The PDK used here is ASAP7 with modified .lib files: the timing, capacitance and power values were changed, while the .lef, .gds and wire RC files are unchanged. All results below are for the modified .lib, and differ from what the original PDK gives.

===== config.mk =====
export PLATFORM = asap7
export DESIGN_NAME = if_id_queue
export DESIGN_NICKNAME = d
export VERILOG_FILES = /design/src/rtl/if_id_queue.sv
export SDC_FILE = /design/constraint.sdc
export NUM_CORES = 1
export LEC_CHECK = 0
export ABC_AREA = 0
export BUFFER_PORTS_ARGS = -buffer_cell BUFx2_ASAP7_75t_R
export CORE_MARGIN = 1
export CORE_UTILIZATION = 50
export CORNER = WC
export DETAILED_ROUTE_END_ITERATION = 7
export PLACE_DENSITY = 0.75
export SETUP_SLACK_MARGIN = 5.0
export SLEW_MARGIN = 20
export SYNTH_ARGS = -nofsm -noshare
export SYNTH_HDL_FRONTEND = slang
export SYNTH_SLANG_ARGS = --single-unit
export TNS_END_PERCENT = 1
export WC_NLDM_LIB_FILES = /design/modified/asap7sc7p5t_AO_RVT_SS_nldm_211120.lib /design/modified/asap7sc7p5t_INVBUF_RVT_SS_nldm_220122.lib /design/modified/asap7sc7p5t_OA_RVT_SS_nldm_211120.lib /design/modified/asap7sc7p5t_SIMPLE_RVT_SS_nldm_211120.lib /design/modified/asap7sc7p5t_SEQ_RVT_SS_nldm_220123.lib

===== constraint.sdc =====
# times in ps, capacitances in fF
create_clock -name clock -period 418 [get_ports clock]
set_clock_uncertainty 5 [all_clocks]
set_input_delay 83.6 -clock clock [delete_from_list [all_inputs] [get_ports clock]]
set_output_delay 83.6 -clock clock [all_outputs]
set_load 2 [all_outputs]

===== src/rtl/if_id_queue.sv =====
// Fetch-to-decode instruction queue: circular buffer of {npc, ins} pairs with
// valid/ready pop, full backpressure, flush-on-branch and a sticky overflow flag.
module if_id_queue #(
  parameter int unsigned          bus_width = 32,
  parameter int unsigned          depth     = 4,
  parameter logic [bus_width-1:0] nop_word  = '0
) (
  input  logic                   clock,
  input  logic                   reset_n_in,
  input  logic [bus_width-1:0]   ins_in,
  input  logic [bus_width-1:0]   npc_in,
  input  logic                   fetch_valid_in,
  output logic                   wait_for_next_out,
  input  logic                   flush_in,
  input  logic                   freeze_in,
  input  logic                   decode_ready_in,
  output logic                   valid_out,
  output logic [bus_width-1:0]   ins_out,
  output logic [bus_width-1:0]   npc_out,
  output logic [$clog2(depth):0] count_out,
  output logic                   overflow_err_out
);

  localparam int unsigned    PW       = $clog2(depth);
  localparam int unsigned    CW       = PW + 1;
  localparam logic [CW-1:0]  FULL_CNT = CW'(depth);

  logic [PW-1:0]        wr_ptr_q, wr_ptr_d;
  logic [PW-1:0]        rd_ptr_q, rd_ptr_d;
  logic [CW-1:0]        count_q, count_d;
  logic                 ovf_q, ovf_d;
  logic [bus_width-1:0] ins_mem_q [depth];
  logic [bus_width-1:0] npc_mem_q [depth];
  logic                 full, empty, push, pop;

  // Push/pop are decided from the registered count only, so a pop never frees
  // a slot for a push in the same cycle.
  always_comb begin
    full     = (count_q == FULL_CNT);
    empty    = (count_q == '0);
    push     = fetch_valid_in && !full;
    pop      = !empty && decode_ready_in && !freeze_in;
    wr_ptr_d = wr_ptr_q;
    rd_ptr_d = rd_ptr_q;
    count_d  = count_q;
    ovf_d    = ovf_q | (fetch_valid_in & full);
    if (flush_in) begin
      wr_ptr_d = '0;
      rd_ptr_d = '0;
      count_d  = '0;
    end else begin
      if (push) wr_ptr_d = wr_ptr_q + PW'(1);
      if (pop)  rd_ptr_d = rd_ptr_q + PW'(1);
      case ({push, pop})
        2'b10:   count_d = count_q + CW'(1);
        2'b01:   count_d = count_q - CW'(1);
        default: count_d = count_q;
      endcase
    end
  end

  always_ff @(posedge clock) begin
    if (!reset_n_in) begin
      wr_ptr_q <= '0;
      rd_ptr_q <= '0;
      count_q  <= '0;
      ovf_q    <= 1'b0;
    end else begin
      wr_ptr_q <= wr_ptr_d;
      rd_ptr_q <= rd_ptr_d;
      count_q  <= count_d;
      ovf_q    <= ovf_d;
    end
  end

  // Storage is not reset; occupancy alone decides what is visible.
  always_ff @(posedge clock) begin
    if (reset_n_in && !flush_in && push) begin
      ins_mem_q[wr_ptr_q] <= ins_in;
      npc_mem_q[wr_ptr_q] <= npc_in;
    end
  end

  assign valid_out         = !empty;
  assign ins_out           = empty ? nop_word : ins_mem_q[rd_ptr_q];
  assign npc_out           = empty ? '0 : npc_mem_q[rd_ptr_q];
  assign count_out         = count_q;
  assign wait_for_next_out = full;
  assign overflow_err_out  = ovf_q;

endmodule


===== asap7_excerpts/config.mk =====
# Some lines of asap7/config.mk
# A value set with ?= is a default, which the design's own settings replace.
export DONT_USE_CELLS          = *x1p*_ASAP7* *xp*_ASAP7*
export DONT_USE_CELLS          += SDF* ICG*
export IO_PLACER_H             ?= M4
export IO_PLACER_V             ?= M5
export MIN_ROUTING_LAYER       ?= M2
export MIN_CLK_ROUTING_LAYER   ?= M4
export MAX_ROUTING_LAYER       ?= M7

===== asap7_excerpts/tech.lef =====
# Some lines of asap7/lef/asap7_tech_1x_201209.lef
LAYER M1
  TYPE ROUTING ;
  DIRECTION VERTICAL ;
  PITCH 0.036 ;
  WIDTH 0.018 ;
END M1
LAYER M2
  TYPE ROUTING ;
  DIRECTION HORIZONTAL ;
  WIDTH 0.018 ;
  PITCH 0.045 0.036 ;
END M2
LAYER M3
  TYPE ROUTING ;
  DIRECTION VERTICAL ;
  PITCH 0.036 ;
  WIDTH 0.018 ;
END M3
LAYER M4
  TYPE ROUTING ;
  DIRECTION HORIZONTAL ;
  PITCH 0.048 ;
  WIDTH 0.024 ;
END M4
LAYER M5
  TYPE ROUTING ;
  DIRECTION VERTICAL ;
  PITCH 0.048 ;
  WIDTH 0.024 ;
END M5
LAYER M6
  TYPE ROUTING ;
  DIRECTION HORIZONTAL ;
  PITCH 0.064 ;
  WIDTH 0.032 ;
END M6
LAYER M7
  TYPE ROUTING ;
  DIRECTION VERTICAL ;
  PITCH 0.064 ;
  WIDTH 0.032 ;
  TYPE ROUTING ;
  DIRECTION VERTICAL ;
END M7
# Some lines of asap7/lef/asap7sc7p5t_28_R_1x_220121a.lef
SITE asap7sc7p5t
  CLASS CORE ;
  SIZE 0.054 BY 0.270 ;
END asap7sc7p5t

===== asap7_excerpts/setRC.tcl =====
# Some lines of asap7/setRC.tcl
# kohm/um and fF/um, for estimates until the routed wires are extracted.
set_layer_rc -layer M2 -resistance 4.62311E-02 -capacitance 1.84542E-01
set_layer_rc -layer M3 -resistance 3.63251E-02 -capacitance 1.53955E-01
set_layer_rc -layer M4 -resistance 2.03083E-02 -capacitance 1.89434E-01
set_layer_rc -layer M5 -resistance 1.93005E-02 -capacitance 1.71593E-01
set_layer_rc -layer M6 -resistance 1.18619E-02 -capacitance 1.76146E-01
set_layer_rc -layer M7 -resistance 1.25311E-02 -capacitance 1.47030E-01
set_wire_rc -signal -resistance 3.23151E-02 -capacitance 1.73323E-01
set_wire_rc -clock -resistance 5.13971E-02 -capacitance 1.44549E-01

===== asap7_excerpts/modified/cells.lib =====
/* modified .lib (not the original values) */
/* An excerpt, not the whole library; the values are the modified ones that the flow read. It holds,
   for a selection of cell families, the type with the most instances after synthesis of the first
   run. It also covers part of the worst setup path after layout of the first run. Delay tables are
   given for some arcs of that path, cut to the rows and columns near its slews and loads. The other
   tables are samples, cut to their first index points. All files have the units and conditions of
   the first. Everything else is left out. */
/* /design/modified/asap7sc7p5t_AO_RVT_SS_nldm_211120.lib (modified) */
library (asap7sc7p5t_AO_RVT_SS_nldm_211120) {
  delay_model : table_lookup;
  capacitive_load_unit (1,ff);
  leakage_power_unit : "1pW";
  time_unit : "1ps";
  voltage_unit : "1V";
  nom_voltage : 0.63;
  lu_table_template (delay_template_7x7_x1) {
    variable_1 : input_net_transition;
    variable_2 : total_output_net_capacitance;
  }
  power_lut_template (power_template_7x7_x1) {
    variable_1 : input_transition_time;
    variable_2 : total_output_net_capacitance;
  }
  cell (AO21x1_ASAP7_75t_R) {
    area : 0.08748;
    leakage_power () {
      value : 1707.26;
    }
    pin (Y) {
      direction : output;
      function : "(A1 * A2) + (B)";
      max_capacitance : 46.08;
      timing () {
        related_pin : "A1";
        timing_sense : positive_unate;
        timing_type : combinational;
        cell_rise (delay_template_7x7_x1) {
          index_1 ("5, 10, 20");
          index_2 ("0.72, 1.44");
          values ( \
            "15.6995, 19.0402", \
            "16.5028, 19.8456", \
            "18.0567, 21.3776" \
          );
        }
      }
      internal_power () {
        related_pin : "B";
        when : "(!A1 * !A2)";
        rise_power (power_template_7x7_x1) {
          index_1 ("5, 10");
          index_2 ("0.72, 1.44, 2.88");
          values ( \
            "0.0553202, 0.0571349, 0.0585218", \
            "0.0537177, 0.0556027, 0.0571206" \
          );
        }
      }
    }
    pin (A1) {
      direction : input;
      capacitance : 0.39617;
    }
    pin (A2) {
      direction : input;
      capacitance : 0.406754;
    }
    pin (B) {
      direction : input;
      capacitance : 0.407439;
    }
  }
}
/* /design/modified/asap7sc7p5t_INVBUF_RVT_SS_nldm_220122.lib (modified) */
library (asap7sc7p5t_INVBUF_RVT_SS_nldm_211120) {
  lu_table_template (delay_template_7x7_x1) {
    variable_1 : input_net_transition;
    variable_2 : total_output_net_capacitance;
  }
  power_lut_template (power_template_7x7_x1) {
    variable_1 : input_transition_time;
    variable_2 : total_output_net_capacitance;
  }
  cell (BUFx3_ASAP7_75t_R) {
    area : 0.08748;
    leakage_power () {
      value : 2828.85;
    }
    pin (Y) {
      direction : output;
      function : "A";
      max_capacitance : 92.16;
      internal_power () {
        related_pin : "A";
        rise_power (power_template_7x7_x1) {
          index_1 ("5, 10, 20");
          index_2 ("1.44, 2.88, 5.76");
          values ( \
            "0.148879, 0.154721, 0.160485", \
            "0.146991, 0.152419, 0.15819", \
            "0.143283, 0.147769, 0.15322" \
          );
        }
      }
    }
    pin (A) {
      direction : input;
      capacitance : 0.546568;
    }
  }
  cell (BUFx6f_ASAP7_75t_R) {
    area : 0.1458;
    pin (Y) {
      direction : output;
      function : "A";
      max_capacitance : 184.32;
      timing () {
        related_pin : "A";
        timing_sense : positive_unate;
        timing_type : combinational;
        cell_rise (delay_template_7x7_x1) {
          index_1 ("10, 20, 40");
          index_2 ("2.88, 5.76");
          values ( \
            "19.7432, 23.1332", \
            "22.9595, 26.2649", \
            "28.7578, 32.0422" \
          );
        }
      }
    }
    pin (A) {
      direction : input;
      capacitance : 1.04089;
    }
  }
  cell (INVx1_ASAP7_75t_R) {
    area : 0.04374;
    leakage_power () {
      value : 643.514;
    }
    pin (Y) {
      direction : output;
      function : "!A";
      max_capacitance : 46.08;
      timing () {
        related_pin : "A";
        timing_sense : negative_unate;
        timing_type : combinational;
        cell_rise (delay_template_7x7_x1) {
          index_1 ("5, 10, 20");
          index_2 ("0.72, 1.44");
          values ( \
            "8.74371, 12.8685", \
            "10.3008, 14.4541", \
            "13.3848, 17.6253" \
          );
        }
      }
    }
    pin (A) {
      direction : input;
      capacitance : 0.509314;
    }
  }
}
/* /design/modified/asap7sc7p5t_OA_RVT_SS_nldm_211120.lib (modified) */
library (asap7sc7p5t_OA_RVT_SS_nldm_211120) {
  lu_table_template (delay_template_7x7_x1) {
    variable_1 : input_net_transition;
    variable_2 : total_output_net_capacitance;
  }
  cell (OA211x2_ASAP7_75t_R) {
    area : 0.11664;
    leakage_power () {
      value : 2491.64;
    }
    pin (Y) {
      direction : output;
      function : "(A1 * B * C) + (A2 * B * C)";
      max_capacitance : 92.16;
    }
    pin (A1) {
      direction : input;
      capacitance : 0.334863;
    }
    pin (A2) {
      direction : input;
      capacitance : 0.356238;
    }
    pin (B) {
      direction : input;
      capacitance : 0.270057;
    }
    pin (C) {
      direction : input;
      capacitance : 0.277615;
    }
  }
  cell (OA21x2_ASAP7_75t_R) {
    area : 0.10206;
    pin (Y) {
      direction : output;
      function : "(A1 * B) + (A2 * B)";
      max_capacitance : 92.16;
      timing () {
        related_pin : "A1";
        timing_sense : positive_unate;
        timing_type : combinational;
        cell_rise (delay_template_7x7_x1) {
          index_1 ("10, 20, 40");
          index_2 ("1.44, 2.88");
          values ( \
            "30.142, 35.6617", \
            "33.4217, 38.915", \
            "39.636, 45.1101" \
          );
        }
      }
    }
    pin (A1) {
      direction : input;
      capacitance : 0.379624;
    }
    pin (A2) {
      direction : input;
      capacitance : 0.401764;
    }
    pin (B) {
      direction : input;
      capacitance : 0.39339;
    }
  }
}
/* /design/modified/asap7sc7p5t_SIMPLE_RVT_SS_nldm_211120.lib (modified) */
library (asap7sc7p5t_SIMPLE_RVT_SS_nldm_211120) {
  lu_table_template (delay_template_7x7_x1) {
    variable_1 : input_net_transition;
    variable_2 : total_output_net_capacitance;
  }
  cell (AND3x1_ASAP7_75t_R) {
    area : 0.08748;
    leakage_power () {
      value : 1176.08;
    }
    pin (Y) {
      direction : output;
      function : "(A * B * C)";
      max_capacitance : 46.08;
      timing () {
        related_pin : "A";
        timing_sense : positive_unate;
        timing_type : combinational;
        cell_rise (delay_template_7x7_x1) {
          index_1 ("5, 10, 20");
          index_2 ("0.72, 1.44");
          values ( \
            "32.0394, 37.8678", \
            "33.2488, 39.0428", \
            "36.021, 41.8321" \
          );
        }
      }
    }
    pin (A) {
      direction : input;
      capacitance : 0.565128;
    }
    pin (B) {
      direction : input;
      capacitance : 0.526467;
    }
    pin (C) {
      direction : input;
      capacitance : 0.525653;
    }
  }
  cell (NAND2x1_ASAP7_75t_R) {
    area : 0.08748;
    leakage_power () {
      value : 805.721;
    }
    pin (Y) {
      direction : output;
      function : "(!A) + (!B)";
      max_capacitance : 46.08;
      timing () {
        related_pin : "B";
        timing_sense : negative_unate;
        timing_type : combinational;
        cell_rise (delay_template_7x7_x1) {
          index_1 ("10, 20");
          index_2 ("0.72, 1.44, 2.88");
          values ( \
            "16.1949, 21.9394, 32.901", \
            "20.3557, 25.8909, 36.9656" \
          );
        }
      }
    }
    pin (A) {
      direction : input;
      capacitance : 0.73067;
    }
    pin (B) {
      direction : input;
      capacitance : 0.730311;
    }
  }
  cell (NOR2x1_ASAP7_75t_R) {
    area : 0.08748;
    leakage_power () {
      value : 1974.69;
    }
    pin (Y) {
      direction : output;
      function : "(!A * !B)";
      max_capacitance : 46.08;
      timing () {
        related_pin : "A";
        timing_sense : negative_unate;
        timing_type : combinational;
        cell_rise (delay_template_7x7_x1) {
          index_1 ("5, 10, 20");
          index_2 ("0.72, 1.44");
          values ( \
            "9.62184, 12.8304", \
            "10.748, 13.9804", \
            "12.6975, 15.954" \
          );
        }
      }
    }
    pin (A) {
      direction : input;
      capacitance : 0.949607;
    }
    pin (B) {
      direction : input;
      capacitance : 0.965211;
    }
  }
  cell (OR4x1_ASAP7_75t_R) {
    area : 0.10206;
    leakage_power () {
      value : 1115.59;
    }
    pin (Y) {
      direction : output;
      function : "(A) + (B) + (C) + (D)";
      max_capacitance : 46.08;
      timing () {
        related_pin : "A";
        timing_sense : positive_unate;
        timing_type : combinational;
        cell_rise (delay_template_7x7_x1) {
          index_1 ("5, 10");
          index_2 ("0.72, 1.44, 2.88");
          values ( \
            "19.5265, 24.4695, 33.939", \
            "21.4247, 26.3686, 35.8897" \
          );
        }
      }
    }
    pin (A) {
      direction : input;
      capacitance : 0.45981;
    }
    pin (B) {
      direction : input;
      capacitance : 0.4232;
    }
    pin (C) {
      direction : input;
      capacitance : 0.419858;
    }
    pin (D) {
      direction : input;
      capacitance : 0.435705;
    }
  }
  cell (XNOR2x2_ASAP7_75t_R) {
    area : 0.16038;
    leakage_power () {
      value : 5575.93;
    }
    pin (Y) {
      direction : output;
      function : "(A * B) + (!A * !B)";
      max_capacitance : 92.16;
      timing () {
        related_pin : "A";
        timing_sense : positive_unate;
        timing_type : combinational;
        when : "B";
        cell_rise (delay_template_7x7_x1) {
          index_1 ("5, 10, 20");
          index_2 ("1.44, 2.88");
          values ( \
            "29.6478, 35.1193", \
            "30.8782, 36.3517", \
            "33.3033, 38.7667" \
          );
        }
      }
    }
    pin (A) {
      direction : input;
      capacitance : 0.938279;
    }
    pin (B) {
      direction : input;
      capacitance : 0.893143;
    }
  }
}
/* /design/modified/asap7sc7p5t_SEQ_RVT_SS_nldm_220123.lib (modified) */
library (asap7sc7p5t_SEQ_RVT_SS_nldm_220123) {
  lu_table_template (delay_template_7x7) {
    variable_1 : input_net_transition;
    variable_2 : total_output_net_capacitance;
  }
  power_lut_template (passive_power_template_7x1) {
    variable_1 : input_transition_time;
  }
  cell (DFFHQNx1_ASAP7_75t_R) {
    area : 0.2916;
    leakage_power () {
      value : 2707.49;
    }
    pin (QN) {
      direction : output;
      function : "IQN";
      max_capacitance : 46.08;
    }
    pin (CLK) {
      direction : input;
      capacitance : 0.339445;
      internal_power () {
        when : "(!D * !QN)";
        fall_power (passive_power_template_7x1) {
          index_1 ("5, 10");
          values ( \
            "0.306885, 0.305455" \
          );
        }
      }
    }
    pin (D) {
      direction : input;
      capacitance : 0.398792;
    }
    ff (IQN,IQNN) {
      clocked_on : "CLK";
      next_state : "!D";
    }
  }
  cell (DFFHQNx3_ASAP7_75t_R) {
    area : 0.32076;
    pin (QN) {
      direction : output;
      function : "IQN";
      max_capacitance : 92.16;
      timing () {
        related_pin : "CLK";
        timing_sense : non_unate;
        timing_type : rising_edge;
        cell_fall (delay_template_7x7) {
          index_1 ("5, 10, 20");
          index_2 ("1.44, 2.88, 5.76, 11.52");
          values ( \
            "101.417, 109.181, 121.636, 140.162", \
            "103.338, 111.086, 123.555, 142.097", \
            "106.925, 114.678, 127.128, 145.661" \
          );
        }
      }
    }
    pin (CLK) {
      direction : input;
      capacitance : 0.34008;
    }
    pin (D) {
      direction : input;
      capacitance : 0.39903;
    }
    ff (IQN,IQNN) {
      clocked_on : "CLK";
      next_state : "!D";
    }
  }
}

(results with the modified .lib)
== Cells and area after synthesis of the first run, for the excerpt's cell types ==
Cells by type
  DFFHQNx1: number 266, area 77.566 µm²
  AO21x1: number 261, area 22.832 µm²
  BUFx3: number 219, area 19.158 µm²
  INVx1: number 205, area 8.967 µm²
  AND3x1: number 197, area 17.234 µm²
  OA211x2: number 132, area 15.396 µm²
  NAND2x1: number 130, area 11.372 µm²
  OA21x2: number 67, area 6.838 µm²
  BUFx6f: number 11, area 1.604 µm²
  XNOR2x2: number 2, area 0.321 µm²
  OR4x1: number 2, area 0.204 µm²
  NOR2x1: number 2, area 0.175 µm²
  types not in the excerpt (12): number 308, area 29.699 µm²
  total: number 1802, area 211.366 µm²

== Worst setup path after layout of the first run, arc by arc ==
With extracted wires. A load is pins plus wire; the timer also models wire resistance, so a delay can differ from the table's value at that load.
Start of the path
  kind: flip-flop to output port
  clock arrival at the launching flip-flop: 125.7 ps
Arc by arc
  DFFHQNx3: timing arc CLK->QN, edge in and out rise->fall, wire delay to the input 0.0 ps, input slew 19.0 ps, fanout 2, load 4.09 fF, arc delay 119.5 ps, arrival at the output 245.3 ps
  BUFx12f: timing arc A->Y, edge in and out fall->fall, wire delay to the input 0.1 ps, input slew 57.6 ps, fanout 8, load 12.58 fF, arc delay 38.0 ps, arrival at the output 283.4 ps
  BUFx12f: timing arc A->Y, edge in and out fall->fall, wire delay to the input 0.3 ps, input slew 19.3 ps, fanout 6, load 4.17 fF, arc delay 24.4 ps, arrival at the output 308.0 ps
  BUFx4f: timing arc A->Y, edge in and out fall->fall, wire delay to the input 0.4 ps, input slew 10.1 ps, fanout 3, load 2.26 fF, arc delay 23.6 ps, arrival at the output 332.1 ps
  NAND2x1: timing arc B->Y, edge in and out fall->rise, wire delay to the input 0.1 ps, input slew 11.4 ps, fanout 1, load 0.36 fF, arc delay 13.9 ps, arrival at the output 346.1 ps
  OA211x2: timing arc B->Y, edge in and out rise->rise, wire delay to the input 0.0 ps, input slew 26.5 ps, fanout 1, load 0.56 fF, arc delay 38.6 ps, arrival at the output 384.7 ps
  OA21x2: timing arc A1->Y, edge in and out rise->rise, wire delay to the input 0.0 ps, input slew 15.8 ps, fanout 1, load 2.69 fF, arc delay 36.5 ps, arrival at the output 421.3 ps
  BUFx6f: timing arc A->Y, edge in and out rise->rise, wire delay to the input 0.8 ps, input slew 26.9 ps, fanout 1, load 2.17 fF, arc delay 24.1 ps, arrival at the output 446.2 ps
End of the path
  arrival: 446.4 ps
  required time: 329.4 ps
  setup slack: -117.0 ps

(results with the modified .lib)
==> results of run 1 <==
-- registers in the layout, indices dropped and copies added, names as in the netlist, named ones only --
| signal | flops |
|---|---|
| wr_ptr_q | 2 |
| ins_mem_q | 128 |
| overflow_err_out | 1 |
| npc_mem_q | 128 |
| count_out | 3 |
| rd_ptr_q | 2 |
-- layer usage --
metal,track usage,wire [microns],up-vias
M3,0.1900,1912,973
M6,0,0,0
M5,0.01657,109,0
M4,0.02352,495,118
M7,0,0,-
M1,-,-,5485
M2,0.2406,1655,7475
-- final timing paths --
check                           to  slack, ps  cells past startpoint
hold / removal    overflow_err_out         12                      3
setup / recovery       ins_out[22]       -117                      7
hold reg to reg   npc_mem_q[2][29]         75                      2
setup reg to reg   ins_mem_q[3][1]         34                      6
-- worst min-delay path, cell delays in order --
cell    delay (ps)
BUFx2           20
BUFx2           28
AND2x2          31
-- layout make-up --
| cell class | count | area [sq um] | share of cell area |
|---|---|---|---|
| Clock buffer | 55 | 8.763 | 0.04085 |
| Timing Repair Buffer | 347 | 30.31 | 0.1413 |
| Tap cell | 150 | 4.374 | 0.02039 |
| Sequential cell | 266 | 77.61 | 0.3618 |
| Multi-Input combinational cell | 875 | 84.40 | 0.3934 |
| Inverter | 205 | 8.996 | 0.04193 |
| Clock inverter | 1 | 0.07290 | 0.0003398 |
-- per-stage QoR --
stage	power, W	setup slack [ps]	setup TNS [ps]	cell area, sq um	instances
6_report	0.001141	-117.0	-6964	214.5	1899
5_1_grt	0.001184	-137.4	-8371	214.5	1899
4_1_cts	0.001141	-119.2	-7240	213.1	1896
3_5_place_dp	0.0007411	20.49	0	194.5	1710
3_3_place_gp	0.0007372	22.87	0	194.5	1710
2_1_floorplan	0.0007805	27.15	0	211.4	1802
-- report_power, final --
part	leakage [nW]	internal (W)	switching, W	total (W)
Clock	164	0.000213	0.000182	0.000395
Combinational	1990	0.000113	0.0000928	0.000208
Sequential	644	0.000491	0.0000470	0.000539
Total	2790	0.000816	0.000322	0.00114
-- Yosys cell counts (3+ instances only) --
| master | number | share of area |
|---|---|---|
| OA21x2 | 67 | 0.032 |
| NAND2x1 | 130 | 0.054 |
| INVx1 | 205 | 0.042 |
| DFFHQNx1 | 266 | 0.37 |
| AND4x1 | 3 | 0.0014 |
| OA211x2 | 132 | 0.073 |
| AO21x1 | 261 | 0.11 |
| BUFx12f | 16 | 0.020 |
| BUFx3 | 219 | 0.091 |
| BUFx4f | 13 | 0.0072 |
| AND3x1 | 197 | 0.082 |
| NAND2x2 | 4 | 0.0028 |
| AND2x2 | 5 | 0.0021 |
| AOI21x1 | 64 | 0.035 |
| BUFx6f | 11 | 0.0076 |
| BUFx2 | 197 | 0.068 |
-- placed cells by master (no fill, tap or decap), types with 3 or more instances in the layout --
| master | instances |
|---|---|
| DFFHQNx1 | 264 |
| OA211x2 | 132 |
| INVx1 | 203 |
| AO21x1 | 261 |
| BUFx4 | 3 |
| BUFx2 | 267 |
| OA21x2 | 67 |
| AOI21x1 | 64 |
| AND3x1 | 197 |
| AND4x1 | 3 |
| AND2x2 | 5 |
| BUFx6f | 52 |
| NAND2x2 | 11 |
| BUFx12f | 6 |
| BUFx3 | 31 |
| BUFx8 | 40 |
| NAND2x1 | 123 |
-- cells by family (layout without fill, tap and decap cells) --
family / after synthesis / count (layout)
AOI/OAI and AO/OA: 526 / 526
xor gates and xnor gates: 2 / 2
buffers and inverters: 661 / 608
and+or+nand+nor: 347 / 347
DFF: 266 / 266
-- what timing repair did --
action | CTS | global route
endpoints found under the hold margin | 258 | 1
gates resized for setup | 7 | 31
endpoints found under the setup margin | 67 | 66
cloned | 0 | 0
setup buffers | 0 | 6
hold buffers | 130 | 1
pin swaps | 1 | 3
==> impl_metrics.tcl, run 1 <==
set metrics [dict create \
    rsz0062_at_grt "yes" \
    worstHoldStart "reset_n_in" \
    setup_viol 65 \
    path_max_fanout 8 \
    endpoint_kind "output port" \
    synth_nets 1872 \
    numCtsBuffers 31 \
    synth_flop_cell "DFFHQNx1" \
    core-area_sq_um 415.5 \
    fillers 2043 \
    irDropWorstVdd_mv 1.997 \
    netlist_area_sq_um 211.4 \
    setup_slack_ps -117.0 \
    worst_slew_pin_slew_ps 134.8 \
    drive_gt1_frac 0.3579 \
    fin_crit_sh 1.280 \
    drv_cap 0 \
    fin_hold_ws_ps 12.20 \
    wire_per_inst_microns 2.197 \
    drv_slew 0 \
    grt_max_degree 59 \
    ys_seq_area_frac 0.3670 \
    postSynthAreaPerCell_sq_um 0.1173 \
    synth_warnings 1 \
    clk_pin_slew_ps 19 \
    cp_slowest_cell "DFFHQNx3" \
    yosys.cell_types.count 24 \
    die_y_microns 22.56 \
    clock_latency_ps 127 \
    critPathArrivalTime_ps 446 \
    synth_compound_area_frac 0.2502 \
    yosys.area_share.simple 0.1457 \
    crit_type "register to output port" \
    cts.root.buffer_cell "BUFx4" \
    path_buf_inv 4 \
    grt_pass1_vias 12540 \
    vias 14050 \
    cp_data_required_time_ps 329 \
    power.leakage_nw 2793 \
    p_per_area_nw_per_um2 5318 \
    async_flop_share 0 \
    grt_use_total 0.09660 \
    fin_nets 1796 \
    routed_wl_microns 4173 \
    die-area_sq_um 509.0 \
    reg2reg_from "count_out[1]" \
    synth-xor-area-share 0.001518 \
    synth_comb_area_leader "compound AO/OA/AOI/OAI gates" \
    htreeDepth 1 \
    slew_headroom 0.5789 \
    initial_core_util 0.5087 \
    cts_sinks 266 \
    fin_crit_ps 535.0 \
    cp_top_family "flip-flops" \
    cts_max_path_buffers 3 \
    drt_iter0_drc 408 \
    crit_path_max_incr_delay_ps 120 \
    synth_adder_area_share 0 \
    drc 0 \
    hold_viol_final 0 \
    ant_nets 0 \
    gr-total-overflow 0 \
    status "finished with violations" \
    cts_tree "done" \
    violations "negative setup slack" \
    num_antenna_cells 0 \
    die_w_microns 22.56 \
    path_cells "BUFx12f > BUFx12f > BUFx4f > NAND2x1 > OA211x2 > OA21x2 > BUFx6f" \
    gp_congestion 0.5361 \
    grt_pass1_wl_microns 6451 \
    ys_seq_elements 266 \
    vias_per_cell 7.399 \
    critPathLaunchType "register" \
    fmax_mhz 1869 \
    portBuffers 139 \
    hpwlAfterDp_microns 2611 \
    pin_count 140 \
    drt-pass1-iter-count 4 \
    num_rows 75 \
    min_path_type "primary input to register" \
    syn_inst 1802 \
    final_core_util 0.5163 \
    crit_top_cell "BUFx12f" \
    synthToLayoutAreaGrowth_pct 1.497 \
]
Power figures use the tool's default switching activity.
==> run 2: changes to the inputs <==
PLACE_DENSITY = 0.82   (was 0.75)
SKIP_CTS_REPAIR_TIMING = 1   (was unset)
TNS_END_PERCENT = 5   (was 1)
(results with the modified .lib)
==> impl_metrics.tcl, run 2 (synthesized netlist as in run 1, its figures left out) <==
set metrics [dict create \
    cts_max_path_buffers 3 \
    critPathLaunchType "register" \
    grt_pass1_vias 12430 \
    final_common_cell "BUFx2" \
    final-seq-area_sq_um 77.61 \
    whs_path_depth 3 \
    ant_nets 0 \
    drive_gt1_frac 0.3489 \
    grt_max_degree 58 \
    r2r_slack_ps 21 \
    cp_data_required_time_ps 329 \
    gp_congestion 0.5445 \
    crit_type "register to output port" \
    cts_tree "done" \
    min_path_type "primary input to register" \
    fmax_mhz 1905 \
    drv_slew 0 \
    die_w_microns 22.56 \
    irDropWorstVdd_mv 1.912 \
    num_rows 75 \
    grt_use_total 0.09291 \
    die_y_microns 22.56 \
    r2r_end "ins_mem_q[1][5]" \
    die-area_sq_um 509.0 \
    violations "negative setup slack" \
    pin_count 140 \
    grt_pass1_wl_microns 6187 \
    worstHoldStart "ins_in[5]" \
    vias_per_cell 7.469 \
    hpwlAfterDp_microns 2562 \
    numCtsBuffers 34 \
    tns_ps -6506 \
    drv_cap 0 \
    portBuffers 139 \
    slew_headroom 0.5035 \
    core-area_sq_um 415.5 \
    drt-pass1-iter-count 4 \
    fillers 1992 \
    multi_input_comb_area_sq_um 84.00 \
    drc 0 \
    critPathArrivalTime_ps 436 \
    wire_per_inst_microns 2.191 \
    cts.root.buffer_cell "BUFx4" \
    status "finished with violations" \
    clk_pin_slew_ps 18 \
    vias 14090 \
    synthToLayoutAreaGrowth_pct -0.02034 \
    final_core_util 0.5086 \
    num_antenna_cells 0 \
    initial_core_util 0.5087 \
    path_max_fanout 19 \
    rsz0062_at_grt "yes" \
    setup_slack_ps -106.8 \
    min_to "ins_mem_q[1][5]" \
    p_per_area_nw_per_um2 5306 \
    endpoint_kind "output port" \
    power.leakage_nw 2688 \
    fin_crit_sh 1.256 \
    drt_iter0_drc 339 \
    final_area_sq_um 211.3 \
    fin_crit_ps 524.8 \
    worst_slew_pin_slew_ps 158.9 \
    r2r_cells 7 \
    routed_wl_microns 4134 \
    p_total_w 0.001121 \
    hold_viol_final 0 \
    fin_nets 1785 \
    setup_viol 66 \
    cts_sinks 266 \
    place_area_sq_um 192.9 \
    htreeDepth 2 \
    clock_latency_ps 118 \
    gr-total-overflow 0 \
    mostFrequentLayoutCells "BUFx2 (279), DFFHQNx1 (264), AO21x1 (261)" \
    reg2reg_from "count_out[1]" \
]
==> run 2: cell types whose count changed in the layout (fill, tap and decap cells not counted), moves of 2 or more <==
cell,before,now
NAND2x2,11,4
NAND2x1,123,130
BUFx6f,52,39
BUFx4,3,6
BUFx12f,6,3
BUFx8,40,38
BUFx3,31,23
BUFx2,267,279
==> run 2: worst max-delay path by stage <==
stage               slack [ps]    startpoint  cells after the start          end
global placement            16  count_out[0]                      4   ins_out[1]
CTS                       -116      register                      6  ins_out[19]
detailed placement          17      register                      6  ins_out[19]
finish                    -107      register                      6   ins_out[1]
floorplan                   27  count_out[0]                      5  npc_out[22]
global route              -130      register                      6  npc_out[21]
==> run 2: power breakdown <==
| group | total [W] | switching (W) | internal [W] |
|---|---|---|---|
| registers | 0.000538 | 0.0000460 | 0.000492 |
| logic | 0.000205 | 0.0000925 | 0.000110 |
| clock network | 0.000378 | 0.000180 | 0.000198 |
==> run 2: area by class of cell <==
cell class / count / share of cell area
Multi-Input combinational cell: 875 / 0.3975
Sequential cell: 266 / 0.3673
Timing Repair Buffer: 333 / 0.1323
Inverter: 205 / 0.04250
Clock buffer: 56 / 0.03905
Tap cell: 150 / 0.02070
Clock inverter: 2 / 0.0007589
==> run 2: metrics by stage <==
stage               setup slack (ps)  instances  hold slack (ps)
floorplan                      27.15       1802            88.82
global placement               16.19       1698            74.89
detailed placement             16.96       1698            74.75
CTS                           -115.7       1756           -23.17
global route                  -130.1       1887            1.159
finish                        -106.8       1887            12.99
==> run 2: metal layers <==
metal	vias up	global-route usage	wire (microns)
M6	0	0	0
M7	-	0	0
M5	0	0.02045	116
M3	887	0.1930	2060
M1	5462	-	-
M2	7615	0.2080	1502
M4	130	0.03024	454
==> run 2: worst max-delay path, stage by stage (launching register included) <==
cell and delay, ps:
DFFHQNx3 111, BUFx6f 42, BUFx6f 38, NAND2x1 20, OA211x2 38, OA21x2 31, BUFx2 29
==> run 3: changes to the inputs <==
HOLD_SLACK_MARGIN = 2.0   (was unset)
RECOVER_POWER = 100   (was unset)
(results with the modified .lib)
==> impl_metrics.tcl, run 3 (synthesized netlist as in run 1, its figures left out) <==
set metrics [dict create \
    cp_top_family "flip-flops" \
    final_common_cell "BUFx2" \
    crit_path_max_incr_delay_ps 111 \
    drt_iter0_drc 331 \
    fillers 1996 \
    m2_length_microns 1501 \
    drt-pass1-iter-count 4 \
    whs_path_depth 4 \
    critPathLaunchType "register" \
    htreeDepth 2 \
    cts.root.buffer_cell "BUFx4" \
    numCtsBuffers 34 \
    grt_pass1_wl_microns 6187 \
    dp.cells 1698 \
    rsz0062_at_grt "yes" \
    gp_congestion 0.5445 \
    initial_core_util 0.5087 \
    setup_viol 151 \
    top_layer_used "M5" \
    power.leakage_nw 2678 \
    fin_crit_ps 524.6 \
    cp_data_required_time_ps 329 \
    setup_slack_ps -106.6 \
    drc 0 \
    cts_sinks 266 \
    drv_slew 0 \
    dr_wl_m3_microns 2065 \
    vias_per_cell 7.492 \
    fin_nets 1787 \
    min_to "count_out[1]" \
    path_max_fanout 19 \
    r2r_slack_ps -25 \
    drive_gt1_frac 0.3479 \
    die_w_microns 22.56 \
    grt_max_degree 58 \
    fin_hold_ws_ps 21.70 \
    gr-total-overflow 0 \
    worstHoldStart "freeze_in" \
    portBuffers 139 \
    num_rows 75 \
    wl_m4_microns 459 \
    worst_slew_pin_slew_ps 203.9 \
    ant_nets 0 \
    hold_viol_final 0 \
    p_per_area_nw_per_um2 5307 \
    r2r_cells 6 \
    drv_cap 0 \
    fin_crit_sh 1.255 \
    core-area_sq_um 415.5 \
    die-area_sq_um 509.0 \
    cp_slowest_cell "DFFHQNx3" \
    final_cells 1889 \
    cts_max_path_buffers 3 \
    endpoint_kind "output port" \
    grt_pass1_vias 12430 \
    synthToLayoutAreaGrowth_pct -0.1585 \
    violations "negative setup slack" \
    status "finished with violations" \
    grt_use_total 0.09291 \
    path_cells "BUFx6f > BUFx6f > NAND2x1 > OA211x2 > OA21x2 > BUFx2" \
    r2r_end "npc_mem_q[0][23]" \
    wire_per_inst_microns 2.193 \
    mostFrequentLayoutCells "BUFx2 (286), DFFHQNx1 (264), AO21x1 (261)" \
    vias 14150 \
    cp.depth 6 \
    place_ws_ps 16.96 \
    irDropWorstVdd_mv 1.887 \
    crit_top_cell "BUFx6f" \
    routed_wl_microns 4143 \
    cts_tree "done" \
    clock_latency_ps 117 \
    hpwlAfterDp_microns 2562 \
    path_buf_inv 3 \
    slew_headroom 0.3628 \
    crit_type "register to output port" \
    fmax_mhz 1906 \
    num_antenna_cells 0 \
    critPathArrivalTime_ps 436 \
    die_y_microns 22.56 \
    reg2reg_from "count_out[1]" \
    pin_count 140 \
    min_path_type "primary input to register" \
    clk_pin_slew_ps 18 \
]
run 3: cell count changes in the layout (fill, tap and decap cells not counted), sizes merged:
cell	delta
BUF	+2
run 3: stage by stage:
stage                     setup TNS [ps]  power (W)  area (sq um)    util
after floorplan                        0  0.0007805         211.4       -
after global placement                 0  0.0007337         192.9  0.4643
after detailed placement               0  0.0007395         192.9  0.4643
after CTS                          -7009   0.001111         201.4  0.4846
after global routing              -11362   0.001164         211.0  0.5079
final                              -7399   0.001120         211.0  0.5079
run 3: report_power, final:
part / internal (W) / switching, W / total, W
clock network: 0.000198 / 0.000179 / 0.000377
registers: 0.000492 / 0.0000461 / 0.000538
logic: 0.000110 / 0.0000924 / 0.000204
total: 0.000800 / 0.000318 / 0.00112
run 3: final cells by class:
cell class	instances	area, sq um	area share
multi-input cells	875	83.82	0.3972
inverters	205	8.981	0.04256
clock inverters	2	0.1604	0.0007600
flip-flops and latches	266	77.61	0.3678
clock buffers	56	8.252	0.03910
well taps	150	4.374	0.02073
repair buffers	335	27.83	0.1319
run 3: tightest hold or removal path: cells and delay by family:
family                 cells  cell delay, ps
buffers and inverters      1              22
AND/OR/NAND/NOR            2              36
AO/OA/AOI/OAI              1              23
run 3: worst max path at each step:
stage / start / endpoint / slack (ps)
after floorplan: count_out[0] / npc_out[22] / 27
after global placement: count_out[0] / ins_out[1] / 16
after detailed placement: register / ins_out[19] / 17
after CTS: register / ins_out[19] / -116
after global routing: register / npc_out[21] / -130
final: register / ins_out[1] / -107
run 3: metal layers:
layer / track usage / vias to the layer above
M4: 0.03024 / 134
M2: 0.2080 / 7640
M1: - / 5466
M3: 0.1930 / 912
M5: 0.02045 / 0
M6: 0 / 0
M7: 0 / -
